`src/rtl/e203_dtcm_ram_arbiter.sv`:
```
// e203_dtcm_ram_arbiter
// Shares the single-port DTCM SRAM between the core LSU (requester 0) and the
// external ICB slave port (requester 1). Round-robin on ties, one command
// outstanding at a time, one response per command. A hold register keeps SRAM
// read data alive while a response is stalled.
//
// state   | meaning
// --------+-----------------------------------------------------------
// ST_IDLE | nothing outstanding, any requester may be granted
// ST_RSP  | one response outstanding for owner_q; a new command is only
//         | taken in the same cycle the outstanding response hands off

module e203_dtcm_ram_arbiter #(
    parameter int AW = 13,
    parameter int DW = 32,
    parameter int MW = 4
) (
    input  logic          clk,
    input  logic          rst_n,

    input  logic          req0_valid_i,
    output logic          req0_ready_o,
    input  logic          req0_read_i,
    input  logic [AW-1:0] req0_addr_i,
    input  logic [DW-1:0] req0_wdata_i,
    input  logic [MW-1:0] req0_wmask_i,

    input  logic          req1_valid_i,
    output logic          req1_ready_o,
    input  logic          req1_read_i,
    input  logic [AW-1:0] req1_addr_i,
    input  logic [DW-1:0] req1_wdata_i,
    input  logic [MW-1:0] req1_wmask_i,

    output logic          rsp0_valid_o,
    input  logic          rsp0_ready_i,
    output logic [DW-1:0] rsp0_rdata_o,

    output logic          rsp1_valid_o,
    input  logic          rsp1_ready_i,
    output logic [DW-1:0] rsp1_rdata_o,

    output logic          ram_cs_o,
    output logic          ram_we_o,
    output logic [AW-1:0] ram_addr_o,
    output logic [MW-1:0] ram_wem_o,
    output logic [DW-1:0] ram_din_o,
    input  logic [DW-1:0] ram_dout_i
);

    typedef enum logic {
        ST_IDLE = 1'b0,
        ST_RSP  = 1'b1
    } state_e;

    state_e        state_q, state_d;
    logic          owner_q, owner_d;
    logic          is_read_q, is_read_d;
    logic          first_q, first_d;
    logic [DW-1:0] hold_q, hold_d;
    logic          rr_last_q, rr_last_d;

    logic          rsp_hs;
    logic          can_accept;
    logic          grant0;
    logic          grant1;
    logic          accept;
    logic [DW-1:0] rsp_data;

    // The owner's response is taken this cycle, which frees the slot.
    assign rsp_hs     = (state_q == ST_RSP) &&
                        (owner_q ? rsp1_ready_i : rsp0_ready_i);
    assign can_accept = (state_q == ST_IDLE) || rsp_hs;

    // On a tie the requester that did not win last time goes first.
    assign grant1 = req1_valid_i && (!req0_valid_i || !rr_last_q);
    assign grant0 = req0_valid_i && !grant1;

    assign req0_ready_o = grant0 && can_accept;
    assign req1_ready_o = grant1 && can_accept;
    assign accept       = req0_ready_o || req1_ready_o;

    // Live SRAM data on the first response cycle, held copy afterwards.
    assign rsp_data = !is_read_q ? '0 : (first_q ? ram_dout_i : hold_q);

    // Next-state, response outputs and RAM access drive.
    always_comb begin
        state_d   = state_q;
        owner_d   = owner_q;
        is_read_d = is_read_q;
        first_d   = first_q;
        hold_d    = hold_q;
        rr_last_d = rr_last_q;

        rsp0_valid_o = 1'b0;
        rsp1_valid_o = 1'b0;
        rsp0_rdata_o = '0;
        rsp1_rdata_o = '0;

        ram_cs_o   = 1'b0;
        ram_we_o   = 1'b0;
        ram_addr_o = '0;
        ram_wem_o  = '0;
        ram_din_o  = '0;

        if (state_q == ST_RSP) begin
            if (owner_q) begin
                rsp1_valid_o = 1'b1;
                rsp1_rdata_o = rsp_data;
            end else begin
                rsp0_valid_o = 1'b1;
                rsp0_rdata_o = rsp_data;
            end
            // ram_dout is only valid for one cycle, so always keep a copy.
            if (first_q && is_read_q) begin
                hold_d = ram_dout_i;
            end
            first_d = 1'b0;
            if (rsp_hs) begin
                state_d = ST_IDLE;
            end
        end

        if (accept) begin
            ram_cs_o  = 1'b1;
            state_d   = ST_RSP;
            owner_d   = grant1;
            first_d   = 1'b1;
            rr_last_d = grant1;
            if (grant1) begin
                is_read_d  = req1_read_i;
                ram_addr_o = req1_addr_i;
                ram_we_o   = !req1_read_i;
                ram_wem_o  = req1_read_i ? '0 : req1_wmask_i;
                ram_din_o  = req1_read_i ? '0 : req1_wdata_i;
            end else begin
                is_read_d  = req0_read_i;
                ram_addr_o = req0_addr_i;
                ram_we_o   = !req0_read_i;
                ram_wem_o  = req0_read_i ? '0 : req0_wmask_i;
                ram_din_o  = req0_read_i ? '0 : req0_wdata_i;
            end
        end
    end

    // State register; rr_last resets to 1 so requester 0 wins the first tie.
    always_ff @(posedge clk or negedge rst_n) begin
        if (!rst_n) begin
            state_q   <= ST_IDLE;
            owner_q   <= 1'b0;
            is_read_q <= 1'b0;
            first_q   <= 1'b0;
            hold_q    <= '0;
            rr_last_q <= 1'b1;
        end else begin
            state_q   <= state_d;
            owner_q   <= owner_d;
            is_read_q <= is_read_d;
            first_q   <= first_d;
            hold_q    <= hold_d;
            rr_last_q <= rr_last_d;
        end
    end

endmodule

```
`config.mk`:
```
export PLATFORM = ihp-sg13g2
export DESIGN_NAME = e203_dtcm_ram_arbiter
export DESIGN_NICKNAME = d
export VERILOG_FILES = /design/src/rtl/e203_dtcm_ram_arbiter.sv
export SDC_FILE = /design/constraint.sdc
export NUM_CORES = 1
export LEC_CHECK = 0
export BUFFER_PORTS_ARGS = -buffer_cell sg13g2_buf_2
export CAP_MARGIN = 20
export CORE_UTILIZATION = 43
export CTS_BUF_LIST = sg13g2_buf_4 sg13g2_buf_8 sg13g2_buf_16
export DETAILED_ROUTE_END_ITERATION = 12
export GPL_TIMING_DRIVEN = 0
export PLACE_DENSITY = 0.82
export RECOVER_POWER = 25
export SYNTH_ARGS = -nofsm -noshare
export SYNTH_HDL_FRONTEND = slang
export SYNTH_SLANG_ARGS = --single-unit
```
`constraint.sdc`:
```
create_clock -name clk -period 1.2 [get_ports clk]
set_input_delay 0 -clock clk [delete_from_list [all_inputs] [get_ports clk]]
set_output_delay 0 -clock clk [all_outputs]
set_load 0.01 [all_outputs]
```
==> results of run 1 <==
==> cells by family after synthesis <==
logic type | count (synthesis)
AOI/OAI and AO/OA | 56
muxes | 64
buffers and inverters | 38
and+or+nand+nor | 149
DFF | 37
==> power by group through the flow <==
stage	combinational, uW	sequential, uW	clock [uW]
floorplan	2810	2660	0
global placement	4210	2690	0
detailed placement	4460	2720	0
CTS	5020	2700	592
global route	6230	2760	645
finish	5870	2720	577
==> metrics by stage <==
stage          setup WS (ns)  hold WS, ns  instances
2_1_floorplan          0.249       0.0970        344
3_3_place_gp           0.195        0.201        600
3_5_place_dp          -0.538        0.205        636
4_1_cts              -0.0744       0.0538        693
5_1_grt               -0.110       0.0847        713
6_report             -0.0146       0.0816        713
==> worst register-to-register path, delay by kind of cell (launching register included) <==
| kind | cells | stage delay [ns] |
|---|---|---|
| muxes | 1 | 0.23 |
| DFF | 1 | 0.20 |
| and+or+nand+nor | 1 | 0.04 |
| buffers and inverters | 4 | 0.54 |
==> flip-flops by register name, indices dropped and copies added (netlist names) <==
name,flops
first_q,1
owner_q,1
state_q,1
rr_last_q,1
is_read_q,1
hold_q,32
==> final timing paths <==
| check | from | end | slack [ns] |
|---|---|---|---|
| worst max-delay path | owner_q | ram_din_o[15] | -0.01 |
| worst min-delay path | rsp1_ready_i | is_read_q | 0.08 |
| worst max register to register | state_q | hold_q[16] | 0.08 |
| worst min register to register | state_q | first_q | 0.30 |
| max in group asynchronous | rst_n | hold_q[23] | 0.67 |
| min in group asynchronous | rst_n | hold_q[9] | 0.16 |
==> timing repair <==
action                                  in CTS  in global routing
hold buffers                                33                  0
endpoints found under the setup margin      98                117
pin swaps                                   33                 17
hold endpoints to repair                    33                  0
resized for setup                           68                 68
setup buffers                               13                 25
==> area by class of cell <==
type | count | area, sq um
plain buffers | 29 | 513
inverters | 5 | 39.9
flip-flops and latches | 37 | 1820
repair buffers | 361 | 4030
clock buffers | 9 | 131
clock inverters | 3 | 16.3
fillers | 487 | 2520
multi-input cells | 269 | 3190
==> layout by cell type, fill, tap and decap left out, drive strengths merged <==
cell and n:
a22oi 35, or2 1, inv 8, and3 1, a21oi 16, nand2 19, nor2b 33, dfrbpq 37
nand2b 2, nand3 18, a21o 2, mux2 64, and2 34, dlygate4sd3 33, nor2 39, buf 366
nor3 2, o21ai 3
==> cell usage after synthesis, types with 2 or more instances <==
cell      count
dfrbpq_1     37
and2_1       34
a21o_1        2
buf_16        3
nor2_1       11
nor2b_1      33
nor2_2       28
a22oi_1      35
nand2b_1      2
buf_1        10
inv_1         5
a21oi_1      16
mux2_1       64
o21ai_1       3
buf_8         4
buf_2        11
nand2_1      19
buf_4         5
nand3_1      18
==> routing by layer <==
metal	share of wire	GRT usage
Metal5	0	0
Metal2	0.50	0.298
Metal3	0.45	0.196
Metal4	0.053	0.00873
==> results.ini, run 1 <==
[floorplan]
num_io_pins = 257
initial_core_util = 0.442
row_count = 29
fp.coreArea_sq_um = 12300
die_w_um = 147
die_area_sq_um = 21700
die_h_um = 147
tap_cells = 0

[timing]
layout_min_cycle_time_ns = 1.21
slew_viol_final = 0
fin_skew_ns = 0.00520
drv_fanout = 0
fin_ws_ns = -0.0146
slew_headroom = 0.899
worstMarginPinSlew_ns = 0.253
clock.fmax_mhz = 823
finalCritPeriodShare = 1.01
fin_setup_tns_ns = -0.0198
setup_viol = 3
hold_viol = 0
rsz0062_at_grt = true

[setup_path]
crit_buf_inv = 5
start_kind = flip-flop
crit_chain = nand2b_1 > and3_2 > or2_1 > buf_8 > buf_8 > buf_16 > buf_16 > nor2_2 > buf_2
critPathMaxStageDelay_ns = 0.21
critical_path_class = reg2out
critical_path.top_delay_family = buffers and inverters
required_ns = 1.20
cp.arrival_ns = 1.21
cp_num_cells = 9
r2r_cells = 6
worstPathMaxFanout = 8
cp-end-kind = output port
critPathSlowestCell = dfrbpq_2

[synthesis]
synth_compound_area_frac = 0.107
synthFlopType = dfrbpq_1
syn_nets = 482
ys_top_cells_by_area = dfrbpq_1 (33%), mux2_1 (21%), a22oi_1 (7.0%)
yosysTopAreaCellShare = 0.335
synthCells = 344
ys_ff_latch = 37
yosys.area.top_type = dfrbpq_1
synthDistinctLibCells = 23
synth_seq_area_share = 0.335
synth-simple-area-share = 0.251
synth.cell_area_sq_um = 5410
synth_comb_area_leader = simple AND/OR/NAND/NOR gates
synthMuxAreaShare = 0.215
synth_xor_area_frac = 0
syn_avg_cell_area_sq_um = 15.7
yosys_warnings = 1

[placement]
routabilityCongestion = 0.650
dpl.hpwl_um = 16000
numPortBuffers = 256
place_area_sq_um = 8000

[layout]
drive_gt1_frac = 0.540
area_growth_pct = 79.9
finish.utilization = 0.794
final_nets = 850
antenna_cells = 0
final_cell_area_sq_um = 9740

[clock_tree]
path_clk_slew_ns = 0.04
clock_latency_ns = 0.23
cts_inserted_buffers = 9
clock-sinks = 37
h-tree-depth = 3
cts_tree = built
cts-root-buf = buf_4
cts.path.max_buffers = 2

[global_route]
grt_antenna_before_repair = 0
grt_pass1_vias = 4012
grt_max_degree = 9
grtUsageTotal = 0.122
grt-ovfl-total = 0
grt_pass1_wl_um = 29400

[routing]
wl_um = 21400
wl_metal4_um = 1140
num_vias = 3995
ant_nets = 0
route.metal3.wl_um = 9580
wl_per_cell_um = 30.0
first_pass_iters = 5
drc_errors = 0
wl_metal2_um = 10600
drt_iter0_drc = 281
viasPerCell = 5.60

[pwr]
fin_total_pwr_uw = 9160
switching_share = 0.316
p_sw_uw = 2890
max-vdd-ir-drop_mv = 21.0
seqPwrFrac = 0.297
p_leak_uw = 0.271
clkPwrFrac = 0.063
combPwrFrac = 0.640
cell_internal_pwr_uw = 6270
p_per_area_nw_per_um2 = 941

[outcome]
violations = setup timing
status = complete, but fails checks

[worst_hold_path]
hold_path_class = in2reg
whs_path_depth = 4

[run]
cap_viol_max_count = 0

No activity file was read; power rests on OpenSTA's default activity.
==> run 2, diff against run 1 <==
Settings changed: PLACE_DENSITY 0.82 to 0.88.
==> run 2 against run 1 <==
Against the previous run:
- the flow still finishes with violations (setup timing)
- maximum frequency down 5.2%
- wire length up 2.4%
- via count up 1.1%
- global-route usage up 0.63 points
- final cell count down 0.56%
- die area unchanged
- sequential share of layout area up 0.17 points
- count of clock-buffer cells in the layout unchanged
- utilization down 0.80 points
- clock skew down 0.0016 ns
- critical path depth up 1
- worst setup slack worse by 0.067 ns
==> results.ini, run 2 (synthesis gave the netlist of run 1 again) <==
[pwr]
max-vdd-ir-drop_mv = 21.8
p_leak_uw = 0.279
p_per_area_nw_per_um2 = 925

[global_route]
grtUsageTotal = 0.129
grt_pass1_vias = 4013
grt-ovfl-total = 0
grt_max_degree = 9
grt_antenna_before_repair = 0
grt_pass1_wl_um = 31000

[setup_path]
cp.arrival_ns = 1.28
reg2reg_from = state_q
critPathSlowestCell = dfrbpq_2
rrSetupSlack_ns = 0.04
worstPathMaxFanout = 8
path_common_cell = buf_16
critical_path_class = reg2out
crit_buf_inv = 6
startpoint = owner_q
cp-end-kind = output port
start_kind = flip-flop
crit_path_end = ram_din_o[24]
rr_endpoint = hold_q[12]
r2r_cells = 6
required_ns = 1.20
critPathMaxStageDelay_ns = 0.20
crit_chain = nand2b_1 > and3_2 > buf_8 > or2_1 > buf_8 > buf_16 > buf_16 > buf_16 > nor2_2 > buf_2
cp_num_cells = 10
critical_path.top_delay_family = buffers and inverters

[routing]
drt_iter0_drc = 343
num_vias = 4037
ant_nets = 0
wl_per_cell_um = 30.9
wl_metal4_um = 1380
wl_um = 21900
drc_errors = 0
first_pass_iters = 4
wl_metal2_um = 11300
viasPerCell = 5.69
route.metal3.wl_um = 9150

[outcome]
violations = setup timing
status = complete, but fails checks

[run]
cap_viol_max_count = 0

[layout]
finish.utilization = 0.786
regMostFlops = hold_q
drive_gt1_frac = 0.536
area_growth_pct = 78.0
final_nets = 846
n_fill_cell = 477
instances_no_fill = 709
largest_reg_flops = 32
antenna_cells = 0
final_cell_mix = buf_2 (276), mux2_1 (64), nor2_2 (35), a22oi_1 (35)
mostFrequentLayoutCell = buf_2

[timing]
finalCritPeriodShare = 1.07
drv_fanout = 0
hold_viol = 0
slew_headroom = 0.897
slew_viol_final = 0
fin_skew_ns = 0.00357
layout_min_cycle_time_ns = 1.28
clock.fmax_mhz = 780
fin_ws_ns = -0.0818
worstMarginPinSlew_ns = 0.258
rsz0062_at_grt = true
setup_viol = 53

[clock_tree]
path_clk_slew_ns = 0.04
cts-root-buf = buf_4
clock-sinks = 37
cts_inserted_buffers = 9
cts_tree = built
h-tree-depth = 3
cts.path.max_buffers = 2
clock_latency_ns = 0.22

[floorplan]
die_w_um = 147
die_area_sq_um = 21700
num_io_pins = 257
die_h_um = 147
tap_cells = 0
fp.coreArea_sq_um = 12300
row_count = 29
initial_core_util = 0.442

[placement]
routabilityCongestion = 0.626
dpl.hpwl_um = 16200
placedCellCount = 636
numPortBuffers = 256

[worst_hold_path]
hold_path_class = in2async

run 2: worst register-to-register path: stages (launching register included):
cell,delay (ns)
dfrbpq_2,0.20
buf_1,0.10
nand3_1,0.05
buf_2,0.11
buf_2,0.12
buf_1,0.24
mux2_1,0.22
run 2: repair_timing:
action | 4_1_cts | 5_1_grt
setup endpoints to repair | 97 | 106
endpoints found under the hold margin | 33 | 0
resized for setup | 62 | 58
setup buffers | 27 | 12
pin swaps | 36 | 33
hold buffers | 33 | 0
run 2: stage by stage:
step           power [uW]  worst slack (ns)  TNS, ns  area, sq um  hold slack (ns)
3_5_place_dp         7190            -0.533   -12.01         8000            0.205
4_1_cts              8280           -0.0945    -2.01         9200           0.0867
5_1_grt              9330            -0.172    -9.84         9640            0.116
2_1_floorplan        5470             0.249        0         5410           0.0970
6_report             8920           -0.0818    -2.21         9640            0.128
3_3_place_gp         6880             0.196        0         7740            0.201
run 2: metal layers:
layer,share of wire,GRT usage
Metal2,0.52,0.339
Metal3,0.42,0.187
Metal4,0.063,0.00894
Metal5,0.0024,0
run 2: worst min path at each step:
stage	slack (ns)	cells after the start	endpoint	startpoint
floorplan	0.1	0	first_q	rst_n
global placement	0.20	2	hold_q[10]	ram_dout_i[10]
detailed placement	0.21	2	hold_q[1]	ram_dout_i[1]
CTS	0.09	4	rr_last_q	req1_valid_i
global route	0.12	2	hold_q[25]	rst_n
finish	0.13	2	hold_q[25]	rst_n
run 2: final cells by class:
type	instances	area, sq um	share of cell area
Inverter	5	29.0	0.00301
Buffer	31	559	0.0580
Sequential cell	37	1820	0.189
Clock inverter	3	16.3	0.00169
Timing Repair Buffer	355	3920	0.406
Clock buffer	9	131	0.0136
Multi-Input combinational cell	269	3170	0.329
run 2: where the power goes:
group          switching, uW  internal [uW]
Sequential               212           2500
Clock                    294            282
Combinational           2370           3260
Total                   2880           6040
==> run 3, diff against run 2 <==
Settings changed: ABC_AREA from default to 1, CORE_MARGIN from default to 22, CORE_UTILIZATION 43 to 45, PLACE_DENSITY 0.88 to 0.9.
==> run 3 against run 2 <==
Against the previous run:
- the run still ends with setup timing unresolved
- area after synthesis up 8.1%
- utilization is 3.0 points higher
- first-iteration DRC count increased by 21%
- synthesized cell count is 43% higher
- flip-flop and latch count unchanged
- critical path type unchanged
- critical endpoint is now ram_din_o[7]
- largest power group unchanged
==> results.ini, run 3 <==
[clock_tree]
cts.path.max_buffers = 2
cts-root-buf = buf_4
h-tree-depth = 3
path_clk_slew_ns = 0.04
cts_tree = built
clock_latency_ns = 0.23
clock-sinks = 37
cts_inserted_buffers = 9

[timing]
slew_headroom = 0.885
layout_min_cycle_time_ns = 1.25
fin_skew_ns = 0.00986
clock.fmax_mhz = 799
rsz0062_at_grt = true
worstMarginPinSlew_ns = 0.289
setup_viol = 29
finalCritPeriodShare = 1.04
drv_fanout = 0
slew_viol_final = 0
fin_ws_ns = -0.0512
fin_setup_tns_ns = -0.605
hold_viol = 0

[worst_hold_path]
hold_path_class = in2reg
hold_path_end = owner_q
min-delay-start = req0_valid_i
whs_path_depth = 4

[synthesis]
yosysTopAreaCellShare = 0.310
synth.most_common_cell = nand2_1
synth.cell_area_sq_um = 5860
synth_seq_area_share = 0.310
syn_avg_cell_area_sq_um = 11.9
yosys.area.top_type = dfrbpq_1
synthDistinctLibCells = 19
synthCells = 491
syn_nets = 629
ys_top_cells_by_area = dfrbpq_1 (31%), nand2_1 (17%), o21ai_1 (10%)
ys_ff_latch = 37
synthTopCellsByCount = nand2_1 (141), nor2_1 (69), o21ai_1 (67)
synthFlopType = dfrbpq_1
yosys_warnings = 1

[routing]
wl_per_cell_um = 30.4
first_pass_iters = 4
wl_um = 25900
num_vias = 5092
drc_errors = 0
viasPerCell = 5.98
drt_iter0_drc = 415
ant_nets = 0

[setup_path]
critical_path.top_delay_family = buffers and inverters
rrSetupSlack_ns = 0.05
critPathMaxStageDelay_ns = 0.20
cp.arrival_ns = 1.25
crit_chain = inv_2 > nand2_1 > nand2_2 > nor2_2 > buf_8 > buf_16 > buf_16 > buf_8 > nand2_1 > a21oi_2 > buf_2
reg2reg_from = is_read_q
critical_path_class = reg2out
worstPathMaxFanout = 8
start_kind = flip-flop
cp-end-kind = output port
rr_endpoint = hold_q[31]
critPathSlowestCell = dfrbpq_2
r2r_cells = 7
required_ns = 1.20
crit_buf_inv = 6

[pwr]
switching_share = 0.386
max-vdd-ir-drop_mv = 14.9
seqPwrFrac = 0.310
p_sw_uw = 3440
combPwrFrac = 0.624
clkPwrFrac = 0.066
fin_total_pwr_uw = 8910
cell_internal_pwr_uw = 5470
p_per_area_nw_per_um2 = 875
p_leak_uw = 0.264

[global_route]
grtUsagemetal4 = 0.00580
grt_antenna_before_repair = 0
grt_max_degree = 9
metal2_usage = 0.327
grt-ovfl-total = 0
grt_pass1_wl_um = 34200
grt_pass1_vias = 4749
grtUsageTotal = 0.124
metal3_usage = 0.182
grt_busiest_layer = Metal2

[outcome]
violations = setup timing
status = complete, but fails checks

[layout]
n_fill_cell = 454
antenna_cells = 0
finish.utilization = 0.817
regMostFlops = hold_q
final_cell_area_sq_um = 10200
largest_reg_flops = 32
multi_input_area_sq_um = 3370
final_cell_mix = buf_2 (276), nand2_1 (123), o21ai_1 (67)
final_nets = 988
seqCellArea_sq_um = 1820
drive_gt1_frac = 0.477
area_growth_pct = 73.9
mostFrequentLayoutCell = buf_2

[floorplan]
die_h_um = 158
initial_core_util = 0.470
num_io_pins = 257
tap_cells = 0
die_w_um = 158
row_count = 29
die_area_sq_um = 25000
fp.coreArea_sq_um = 12500

[placement]
place_area_sq_um = 8500
numPortBuffers = 256
dpl.hpwl_um = 18500
routabilityCongestion = 0.644
place_ws_ns = -0.234

[run]
cap_viol_max_count = 0

-- run 3: cell types whose count changed after synthesis, moves of 33 or more --
cell     before  now
nand2_1      19  141
a22oi_1      35    0
o21ai_1       3   67
mux2_1       64    0
nor2b_1      33    0
and2_1       34    0
nor2_1       11   69
a21oi_1      16   50
inv_1         5   43
-- run 3: repair_timing --
| action | CTS | global route |
|---|---|---|
| gates resized for setup | 85 | 68 |
| setup buffers | 10 | 7 |
| hold buffers | 32 | 0 |
| pin swaps | 4 | 9 |
| setup endpoints to repair | 105 | 131 |
| hold endpoints to repair | 32 | 0 |
-- run 3: cells by family (layout without fill, tap and decap cells) --
group / Yosys count / count (layout) / synth area share
buffers and inverters: 86 / 446 / 0.163
and+or+nand+nor: 218 / 218 / 0.275
AOI/OAI and AO/OA: 150 / 150 / 0.253
DFF: 37 / 37 / 0.310
-- run 3: layout make-up --
type / instances / area share
buffer: 40 / 0.0773
inverter: 44 / 0.0241
clock inverter: 3 / 0.00160
multi-input combinational: 368 / 0.331
sequential: 37 / 0.179
clock buffer: 9 / 0.0128
timing repair buffer: 350 / 0.375
-- run 3: worst min-delay path: cells and delay by family --
family,cells,cell delay [ns]
AO/OA/AOI/OAI,1,0.08
buffers and inverters,2,0.13
AND/OR/NAND/NOR,1,0.05
-- run 3: power by group through the flow --
| stage | Combinational, uW | Clock, uW | Sequential (uW) |
|---|---|---|---|
| final | 5550 | 590 | 2760 |
| after global routing | 5910 | 628 | 2790 |
| after CTS | 4820 | 578 | 2720 |
| after detailed placement | 4260 | 0 | 2740 |
| after global placement | 3880 | 0 | 2710 |
| after floorplan | 2510 | 0 | 2680 |
-- run 3: how the worst max path moves through the flow --
stage	startpoint	endpoint	slack (ns)	cells after the start
after global routing	rr_last_q	ram_addr_o[8]	-0.14	9
after CTS	first_q	rsp1_rdata_o[19]	-0.03	9
after floorplan	owner_q	first_q	0.33	8
after global placement	state_q	ram_din_o[1]	0.26	9
after detailed placement	state_q	ram_din_o[14]	-0.23	11
final	rr_last_q	ram_din_o[7]	-0.05	11
-- run 3: metal layers --
| layer | vias up | routed length (um) |
|---|---|---|
| Metal5 | - | 17 |
| Metal4 | 9 | 2120 |
| Metal3 | 330 | 10300 |
| Metal2 | 2441 | 13400 |
| Metal1 | 2312 | - |
-- run 3: stage by stage --
step,std cells,hold slack (ns)
2_1_floorplan,491,0.0970
3_3_place_gp,747,0.190
3_5_place_dp,792,0.192
4_1_cts,845,0.0696
5_1_grt,851,0.102
6_report,851,0.110
